$ cat config.mk
export PLATFORM = asap7
export DESIGN_NAME = bcd_display_sched_flat
export DESIGN_NICKNAME = d
export VERILOG_FILES = /design/src/rtl/bcd_display_sched_pkg.sv /design/src/rtl/bcd_display_sched_if.sv /design/src/rtl/bcd_display_sched_seg7.sv /design/src/rtl/bcd_display_sched.sv /design/src/flat_wrapper.sv
export SDC_FILE = /design/constraint.sdc
export NUM_CORES = 1
export LEC_CHECK = 0
export ABC_AREA = 1
export ABC_CLOCK_PERIOD_IN_PS = 550
export BUFFER_PORTS_ARGS = -buffer_cell BUFx4_ASAP7_75t_R
export CAP_MARGIN = 20
export CORE_ASPECT_RATIO = 1.25
export CORE_MARGIN = 1
export CORE_UTILIZATION = 25
export CORNER = TC
export DETAILED_ROUTE_END_ITERATION = 10
export GPL_TIMING_DRIVEN = 1
export PLACE_DENSITY = 0.47
export SYNTH_ARGS = -nofsm -noshare
export SYNTH_HDL_FRONTEND = slang
export SYNTH_HIERARCHICAL = 1
export SYNTH_MINIMUM_KEEP_SIZE = 0
export SYNTH_SLANG_ARGS = --single-unit
$ cat constraint.sdc
# times in ps, capacitances in fF
create_clock -name clk -period 550 [get_ports clk]
set_input_delay 27.5 -clock clk [delete_from_list [all_inputs] [get_ports clk]]
set_output_delay 27.5 -clock clk [all_outputs]
set_load 1 [all_outputs]
$ cat src/rtl/bcd_display_sched_pkg.sv
// bcd_disp_pkg: FSM encoding, active-low seven-segment patterns and decimal range helper.
package bcd_disp_pkg;
  typedef enum logic [1:0] {IDLE, CONVERT, LATCH} state_t;
  localparam logic [6:0] SEG_0 = 7'b1000000;
  localparam logic [6:0] SEG_1 = 7'b1111001;
  localparam logic [6:0] SEG_2 = 7'b0100100;
  localparam logic [6:0] SEG_3 = 7'b0110000;
  localparam logic [6:0] SEG_4 = 7'b0011001;
  localparam logic [6:0] SEG_5 = 7'b0010010;
  localparam logic [6:0] SEG_6 = 7'b0000010;
  localparam logic [6:0] SEG_7 = 7'b1111000;
  localparam logic [6:0] SEG_8 = 7'b0000000;
  localparam logic [6:0] SEG_9 = 7'b0010000;
  localparam logic [6:0] SEG_BLANK = 7'b1111111;
  function automatic logic [63:0] max_dec(input int digits);
    logic [63:0] p;
    p = 64'd1;
    for (int i = 0; i < digits; i++) p = p * 64'd10;
    return p - 64'd1;
  endfunction
endpackage

$ cat src/rtl/bcd_display_sched_if.sv
// bcd_display_sched_if: value-source side of the display controller.
//   bin_in/load  source -> controller: value and single-cycle start request
//   busy/done/overflow  controller -> source: conversion status
interface bcd_display_sched_if #(parameter int BIN_W = 14);
  logic [BIN_W-1:0] bin_in;
  logic load;
  logic busy;
  logic done;
  logic overflow;
  modport master (output bin_in, load, input busy, done, overflow);
  modport slave (input bin_in, load, output busy, done, overflow);
endinterface

$ cat src/rtl/bcd_display_sched_seg7.sv
// bcd_to_seg7: BCD digit to active-low seven-segment pattern (seg[0]=a .. seg[6]=g).
//   digit  in  4  BCD value; 10..15 show blank
//   blank  in  1  force all segments off
//   seg    out 7  active-low segment pattern
module bcd_to_seg7
  import bcd_disp_pkg::*;
(
  input  logic [3:0] digit,
  input  logic       blank,
  output logic [6:0] seg
);
  always_comb begin
    seg = SEG_BLANK;
    if (!blank)
      case (digit)
        4'd0: seg = SEG_0;
        4'd1: seg = SEG_1;
        4'd2: seg = SEG_2;
        4'd3: seg = SEG_3;
        4'd4: seg = SEG_4;
        4'd5: seg = SEG_5;
        4'd6: seg = SEG_6;
        4'd7: seg = SEG_7;
        4'd8: seg = SEG_8;
        4'd9: seg = SEG_9;
        default: seg = SEG_BLANK;
      endcase
  end
endmodule

$ cat src/rtl/bcd_display_sched.sv
// bcd_display_sched: double-dabble conversion of a loaded value, scanned onto a
// common-anode seven-segment display.
//   clk, rst_n  clock and asynchronous active-low reset
//   bus         slave side: bin_in/load in, busy/done/overflow out
//   an          active-low anode enables, one digit at a time
//   seg         active-low segments of the selected digit
module bcd_display_sched
  import bcd_disp_pkg::*;
#(
  parameter int BIN_W = 14,
  parameter int DIGITS = 4,
  parameter int TICK_DIV = 50000,
  parameter int BLANK_LEADING = 1
) (
  input  logic              clk,
  input  logic              rst_n,
  bcd_display_sched_if.slave bus,
  output logic [DIGITS-1:0] an,
  output logic [6:0]        seg
);
  localparam int DW = DIGITS * 4;
  localparam int SW = DW + BIN_W;
  localparam int IW = DIGITS > 1 ? $clog2(DIGITS) : 1;
  localparam int TW = $clog2(TICK_DIV);
  localparam int CW = $clog2(BIN_W + 1);
  localparam logic [63:0] MAX = max_dec(DIGITS);
  state_t state, state_n;
  logic [SW-1:0] sc, adj;
  logic [CW-1:0] iter;
  logic [DW-1:0] disp, disp_n;
  logic [TW-1:0] tcnt;
  logic [IW-1:0] idx, idx_n;
  logic [3:0] dig;
  logic [6:0] seg_n;
  logic busy, done, ovf, tick, blank, cap, step, lat;
  assign bus.busy = busy;
  assign bus.done = done;
  assign bus.overflow = ovf;
  always_ff @(posedge clk or negedge rst_n)
    if (!rst_n) state <= IDLE;
    else state <= state_n;
  always_comb
    state_n = state == IDLE ? (bus.load ? CONVERT : IDLE) :
              state == CONVERT ? (iter == CW'(BIN_W - 1) ? LATCH : CONVERT) : IDLE;
  always_comb begin
    cap = state == IDLE && bus.load;
    step = state == CONVERT;
    lat = state == LATCH;
  end
  // Double-dabble correction: nibbles >= 5 get +3 before the shift.
  always_comb begin
    adj = sc;
    for (int i = 0; i < DIGITS; i++)
      adj[BIN_W+4*i +: 4] = sc[BIN_W+4*i +: 4] + (sc[BIN_W+4*i +: 4] >= 4'd5 ? 4'd3 : 4'd0);
  end
  assign disp_n = lat ? (ovf ? {DIGITS{4'd9}} : sc[SW-1:BIN_W]) : disp;
  always_ff @(posedge clk or negedge rst_n)
    if (!rst_n) begin
      busy <= 1'b0;
      done <= 1'b0;
      ovf <= 1'b0;
      sc <= '0;
      iter <= '0;
      disp <= '0;
    end else begin
      busy <= state_n != IDLE;
      done <= lat;
      disp <= disp_n;
      if (cap) begin
        sc <= SW'(bus.bin_in);
        iter <= '0;
        ovf <= 64'(bus.bin_in) > MAX;
      end
      if (step) begin
        sc <= adj << 1;
        iter <= iter + 1'b1;
      end
    end
  assign tick = tcnt == TW'(TICK_DIV - 1);
  assign idx_n = tick ? (idx == IW'(DIGITS - 1) ? '0 : idx + 1'b1) : idx;
  // an/seg are registered from next-cycle index and display so they stay aligned with idx.
  always_comb begin
    dig = '0;
    blank = 1'b0;
    for (int i = 0; i < DIGITS; i++)
      if (idx_n == IW'(i)) begin
        dig = disp_n[4*i +: 4];
        blank = BLANK_LEADING != 0 && i != 0 && (disp_n >> (4 * i)) == '0;
      end
  end
  bcd_to_seg7 u_seg7 (.digit(dig), .blank(blank), .seg(seg_n));
  always_ff @(posedge clk or negedge rst_n)
    if (!rst_n) begin
      tcnt <= '0;
      idx <= '0;
      an <= ~DIGITS'(1);
      seg <= SEG_0;
    end else begin
      tcnt <= tick ? '0 : tcnt + 1'b1;
      idx <= idx_n;
      an <= ~(DIGITS'(1) << idx_n);
      seg <= seg_n;
    end
endmodule

$ cat src/flat_wrapper.sv
// flat-port wrapper written by rule: the top's interface ports become plain ports
module bcd_display_sched_flat import bcd_disp_pkg::*;
#(
  parameter int BIN_W = 14,
  parameter int DIGITS = 4,
  parameter int TICK_DIV = 50000,
  parameter int BLANK_LEADING = 1
)
  (clk, rst_n, an, seg, bus_bin_in, bus_load, bus_busy, bus_done, bus_overflow);
  bcd_display_sched_if #(.BIN_W(BIN_W)) bus_i ();
  input  logic clk;
  input  logic rst_n;
  output logic [DIGITS-1:0] an;
  output logic [6:0] seg;
  input wire logic [$bits(bus_i.bin_in)-1:0] bus_bin_in;
  input wire logic [$bits(bus_i.load)-1:0] bus_load;
  output wire logic [$bits(bus_i.busy)-1:0] bus_busy;
  output wire logic [$bits(bus_i.done)-1:0] bus_done;
  output wire logic [$bits(bus_i.overflow)-1:0] bus_overflow;
  assign bus_i.bin_in = bus_bin_in;
  assign bus_i.load = bus_load;
  assign bus_busy = bus_i.busy;
  assign bus_done = bus_i.done;
  assign bus_overflow = bus_i.overflow;
  bcd_display_sched #(.BIN_W(BIN_W), .DIGITS(DIGITS), .TICK_DIV(TICK_DIV), .BLANK_LEADING(BLANK_LEADING)) u_core (.clk(clk), .rst_n(rst_n), .bus(bus_i), .an(an), .seg(seg));
endmodule
Yosys cells after proc, flatten, opt, wreduce, memory -nomap -nowiden

Memory sizes are Yosys's and may differ from the RTL's.
Cells that the tools add are included.

Memories kept: 1
Output and inout port bits: 14
Bits in read-only memories: 112
Input port bits: 17
Flip-flop bits (word level): 84
Word-level logic and storage cells: 67

Bitwise operators: 1
Add/sub/neg operators: 7
Eq/ne operators: 8
Reduce and logical (&&, ||, !) cells: 8
Mux-type cells: 25
Order comparisons: 5
Shift operators: 1

Memory list:

| memory          | depth | width | read ports | clocked after memory_dff | wr ports | RTL line                     | text |
|---|---|---|---|---|---|---|---|
| (no name shown) | 16    | 7     | 1          | 0                        | 0        | bcd_display_sched_seg7.sv:15 | `case (digit)` |

Operator list:

| cell                                                                  | number |
|---|---|
| 30-bit two-way mux                                                    | 2 |
| 16-bit zero test                                                      | 3 |
| 16-bit two-way mux                                                    | 3 |
| 4-bit two-way mux                                                     | 6 |
| 2-bit two-way mux                                                     | 9 |
| 16-bit by 1-bit adder with 16-bit output, second input constant       | 1 |
| 16-bit equality test, second input constant                           | 1 |
| 4-bit by 3-bit >= comparator with 1-bit output, second input constant | 4 |
| 14-bit > comparator, second input constant                            | 1 |
| 4-bit adder                                                           | 3 |
| 2-bit equality test, second input constant                            | 4 |
| 7-bit two-way mux                                                     | 1 |
| 4-bit by 1-bit adder with 4-bit output, second input constant         | 1 |
| 2-bit by 1-bit equality test with 1-bit output, second input constant | 2 |
| 4-bit equality test, second input constant                            | 1 |
| 2-bit zero test                                                       | 2 |
| 1-bit two-way mux                                                     | 4 |
| 4-bit inverter                                                        | 1 |
| 2-bit nonzero test                                                    | 2 |
| 1-bit by 2-bit << shifter with 4-bit output, first input constant     | 1 |
| 3-bit adder                                                           | 1 |
| 2-bit by 1-bit adder with 2-bit output, second input constant         | 1 |
| 1-bit logical AND                                                     | 1 |

Longest topological paths before layout

An unclocked memory read counts as a cell.

Depth in word-level cells: 10
Depth in mapped cells: 15
Depth with buffers taken out: 15

Cells and area by module

Netlist, hierarchy kept.

By module, submodules not included:

| module            | seq. area each (um^2) | area an instance (um^2) | cells an instance | times used |
|---|---|---|---|---|
| bcd_display_sched | 31.843                | 64.429                  | 440               | 1 |
| bcd_to_seg7       | 0.000                 | 2.202                   | 24                | 1 |

Least setup slack after synthesis

No wires, ideal clock.

Path type: reg-to-reg
Start: register u_core.tcnt[3]
End: register u_core.seg[1]
Required time: 522.3 ps
Path buffers: 0
Clock period less this slack: 380.1 ps
Setup time: 27.7 ps
Data arrival time: 352.4 ps
Setup slack: 169.9 ps
Cell stages (with the launch flop): 15
Cell sequence: DFFASRHQNx1 -> NOR2x2 -> NAND2x2 -> INVx2 -> NAND2x2 -> OAI21x1 -> NAND2x2 -> NAND2x2 -> NOR2x1 -> NOR2x1 -> NAND2x2 -> INVx2 -> NAND2x1 -> AOI21x1 -> NAND2x1

Longest elaborated chain between the ends: 9
Elaborated cells between the ends (all ways): 15
Classes of those cells: eq/ne: 4; mux: 9; reduce/logical: 1; memory: 1

RTL lines:

| what                            | RTL line                     | text |
|---|---|---|
| from (decl)                     | bcd_display_sched.sv:31      | `logic [TW-1:0] tcnt;` |
| from (signal assigned)          | bcd_display_sched.sv:99      | `tcnt <= tick ? '0 : tcnt + 1'b1;` |
| 16-bit equality test (*)        | bcd_display_sched.sv:79      | `assign tick = tcnt == TW'(TICK_DIV - 1);` |
| 2-bit two-way mux (*)           | bcd_display_sched.sv:80      | `assign idx_n = tick ? (idx == IW'(DIGITS - 1) ? '0 : idx + 1'b1) : idx;` |
| 2-bit zero test                 | bcd_display_sched.sv:86      | `if (idx_n == IW'(i)) begin` |
| 4-bit two-way mux (3 in series) | bcd_display_sched.sv:86      |  |
| 4-bit two-way mux (*)           | bcd_display_sched.sv:86      |  |
| net u_core.dig[2]               | bcd_display_sched.sv:33      | `logic [3:0] dig;` |
| memory 16 x 7 bit (*)           | -                            |  |
| 7-bit two-way mux (*)           | bcd_display_sched_seg7.sv:14 | `if (!blank)` |
| net u_core.seg_n[1]             | bcd_display_sched.sv:34      | `logic [6:0] seg_n;` |
| to (signal assigned)            | bcd_display_sched.sv:102     | `seg <= seg_n;` |
| to (decl)                       | bcd_display_sched.sv:19      | `output logic [6:0] seg` |

Mark *: on every way through the listed nets, which the timed path passes. The rest lies on a longest branch.
A chain may end at the register's enable or synchronous reset.

Worst setup path after layout

Start: register u_core.state[0]
End: register u_core.seg[1]

Longest elaborated chain between the ends: 8
Elaborated cells between the ends (all ways): 14
Classes of those cells: eq/ne: 1; mux: 9; reduce/logical: 3; memory: 1

RTL lines:

| what                            | RTL line                     | text |
|---|---|---|
| from (decl)                     | bcd_display_sched.sv:27      | `state_t state, state_n;` |
| from (signal assigned)          | bcd_display_sched.sv:41      | `else state <= state_n;` |
| 2-bit equality test (*)         | bcd_display_sched.sv:48      | `lat = state == LATCH;` |
| 16-bit two-way mux (*)          | bcd_display_sched.sv:56      | `assign disp_n = lat ? (ovf ? {DIGITS{4'd9}} : sc[SW-1:BIN_W]) : disp;` |
| 4-bit two-way mux (3 in series) | bcd_display_sched.sv:86      |  |
| 4-bit two-way mux (*)           | bcd_display_sched.sv:86      |  |
| net u_core.dig[2]               | bcd_display_sched.sv:33      |  |
| memory 16 x 7 bit (*)           | -                            |  |
| 7-bit two-way mux (*)           | bcd_display_sched_seg7.sv:14 |  |
| net u_core.seg_n[1]             | bcd_display_sched.sv:34      |  |

Marks and branches as above.

==> results_dict.tcl <==
set metrics [dict create \
    status "finished, final reports clean" \
    drc 0 \
    async_flop_share_pct 100 \
    final.setup_skew_ps 5.30 \
    path_class "register to register" \
    diodes 0 \
    ys_seq_elements 84 \
    rr_startpoint "u_core/state[0]$_DFF_PN0_" \
    yosys_warnings 34 \
    io_pins 31 \
    synthCells 464 \
    fillers 1226 \
    clkTransAtPathRegs_ps 26 \
    areaGrowthSynthToFinish_pct 18.1 \
    cts_tree "done" \
    tns_ps 0 \
    min_period_over_period_pct 82.0 \
    wl_m2_um 470 \
    vias 4290 \
    clock_power_share_pct 16.1 \
    max_freq_mhz 2220 \
    leakagePower_nw 51.5 \
    htree_levels 3 \
    insertion_delay_ps 66 \
    dp_slack_ps 99.5 \
    finalSetupViolCount 0 \
    clock_path_buffers 2 \
    dieHeight_um 20.3 \
    io_buffers 30 \
    p_switching_uw 262 \
    synth_flop_cell "DFFASRHQNx1" \
    grtUsageTotal_pct 4.43 \
    nets 604 \
    swShare_pct 38.6 \
    power_density_nw_per_um2 8650 \
    seq_power_share_pct 39.0 \
    arrival_ps 497 \
    drt-pass1-iter-count 3 \
    first_global_vias 4173 \
    ir_worst_vdd_uv 2000 \
    ys_seq_area_share_pct 47.8 \
    route.m3.wl_um 604 \
    gr-total-overflow 0 \
    place_area_um2 75.9 \
    p_int_uw 418 \
    ant_nets 0 \
    drt-total-wl_mm 1.16 \
    hold_class "input port to asynchronous set/reset pin" \
    viasPerCell 5.91 \
    ys_types 34 \
    post_cts_resized 0 \
    gp_congestion 0.541 \
    dieWidth_um 16.6 \
    cts_setup_buffers 0 \
    avgRoutedWirePerCell_um 1.60 \
    worst_setup_path_start_kind "register" \
    grt_setup_unrepaired "no" \
    drtIter0Drc 76 \
    start_util_pct 25.4 \
    cts_root_buffer "BUFx4" \
    crit_fanout 21 \
    design.core.area_um2 263 \
    maxCapViolations 0 \
    cp-end-kind "register" \
    wl_m4_um 62 \
    hold_viol_final 0 \
    cts-hold-fix-buffers 16 \
    num_rows 67 \
    relSlewSlack_pct 31.1 \
    clock_sinks 84 \
    layout-drive-gt1-share_pct 21.5 \
    fin_util_pct 29.9 \
    grt_pass1_wl_mm 1.97 \
    min_period_ps 451 \
    stdcell_area_um2 78.7 \
    dp_hpwl_um 824 \
    tightest_slew_ps 221 \
    worst_r2r_path_depth 11 \
    reg2reg_setup_slack_ps 99 \
    holdWs_ps 0.0261 \
    numCtsBuffers 9 \
    rr_endpoint "u_core/seg[1]$_DFF_PN0_" \
    grt_max_degree 85 \
    drv_slew 0 \
    fin_ws_ps 98.9 \
    die-area_um2 336 \
    power.share.combinational_pct 45.0 \
    synth_area_per_cell_um2 0.144 \
    synth_area_um2 66.6 \
    required_ps 596 \
]
## routing by layer
layer | global-route usage (%) | vias up | share of wire (%)
M1 | - | 1654 | -
M2 | 9.29 | 2475 | 40
M3 | 9.44 | 143 | 52
M4 | 1.27 | 18 | 5.3
M5 | 1.50 | 0 | 2.0
M6 | 0 | 0 | 0
M7 | 0 | - | 0
## through the flow
step | total power, mW | std cells
global route | 0.711 | 726
CTS | 0.686 | 726
finish | 0.680 | 726
detailed placement | 0.574 | 694
global placement | 0.571 | 694
floorplan | 0.530 | 547
## flip-flops by register name, summed over array words and instances (netlist names)
signal and flops:
u_core/bus.overflow 1, u_core/bus.done 1, u_core/disp 16, u_core/an 4, u_core/iter 4, u_core/sc 30
u_core/tcnt 16, u_core/idx 2, u_core/seg 7, u_core/state 2, u_core/bus.busy 1
## final cells by class
type	count	area (µm²)	area share, %
timing repair buffer	47	4.32	5.49
clock inverter	5	0.423	0.538
multi-input combinational	263	28.9	36.8
tap	134	3.91	4.97
sequential	84	31.8	40.5
clock buffer	11	1.20	1.52
tie	84	3.67	4.67
inverter	98	4.37	5.56
## cell families after synthesis
kind of cell              after synthesis  share of synthesized area, %
AOI/OAI and AO/OA                      88                          15.0
other                                   1                        0.0656
DFF                                    84                          47.8
buffers and inverters                 116                          8.73
and+or+nand+nor                       157                          24.1
xor gates and xnor gates               18                          4.33
## worst max-delay path: stages, from the launching register on
cell and delay, ps:
DFFASRHQNx1 79, INVx2 49, NOR2x1 83, NOR2x1 22, AO21x1 27, AND4x1 35, NOR2x1 18, NAND2x2 20
INVx2 18, NAND2x1 16, AOI21x1 33, NAND2x1 25
## worst max path at each step
stage                                    from                 endpoint  slack (ps)
finish              u_core/state[0]$_DFF_PN0_  u_core/seg[1]$_DFF_PN0_          99
CTS                 u_core/state[0]$_DFF_PN0_  u_core/seg[1]$_DFF_PN0_          99
floorplan            u_core/tcnt[3]$_DFF_PN0_  u_core/seg[1]$_DFF_PN0_         170
global placement    u_core/state[0]$_DFF_PN0_  u_core/seg[1]$_DFF_PN0_         104
global route        u_core/state[0]$_DFF_PN0_  u_core/seg[1]$_DFF_PN0_          78
detailed placement  u_core/state[0]$_DFF_PN0_  u_core/seg[1]$_DFF_PN0_         100
## layout by cell type, fill, tap and decap left out
master,instances
NOR3x1,4
OR3x1,9
INVx2,4
NAND2x2,13
OAI21x1,12
AOI211x1,1
AND3x1,30
BUFx4,39
NOR2x1,48
OA21x2,9
OR4x1,3
AND2x2,7
XOR2x2,17
AO21x1,23
NAND2x1,26
NAND3x1,2
AOI21x1,8
XNOR2x2,1
INVx1,93
OA211x2,2
AND2x4,1
NAND3x2,3
TIEHIx1,84
AO22x1,3
INVx3,4
AO32x1,16
AND4x1,5
BUFx3,1
AO221x1,13
NOR2x2,6
DFFASRHQNx1,84
BUFx10,1
INVx5,2
BUFx2,17
OAI22x1,1
## power by group through the flow
stage	Clock [mW]	Sequential, mW	Combinational [mW]
finish	0.109	0.265	0.306
global route	0.118	0.269	0.323
CTS	0.113	0.266	0.307
detailed placement	0	0.270	0.303
global placement	0	0.270	0.300
floorplan	0	0.261	0.269
## Yosys cell counts, types with 5 or more instances
cell         count  share of area [%]
NOR2x2           6                1.3
INVx1           93                6.1
OR3x1            9                1.2
AO21x1          23                3.0
AO32x1          16                2.8
NAND2x1         26                3.4
AND2x2           7               0.92
DFFASRHQNx1     84                 48
OA21x2           9                1.4
AND4x1           5               0.77
BUFx2           15                1.6
NOR2x1          48                6.3
AND3x1          30                3.9
AO221x1         13                2.8
OAI21x1         12                2.1
XOR2x2          17                4.1
NAND2x2         13                2.8
AOI21x1          8                1.4
(Power assumes the default switching activity.)
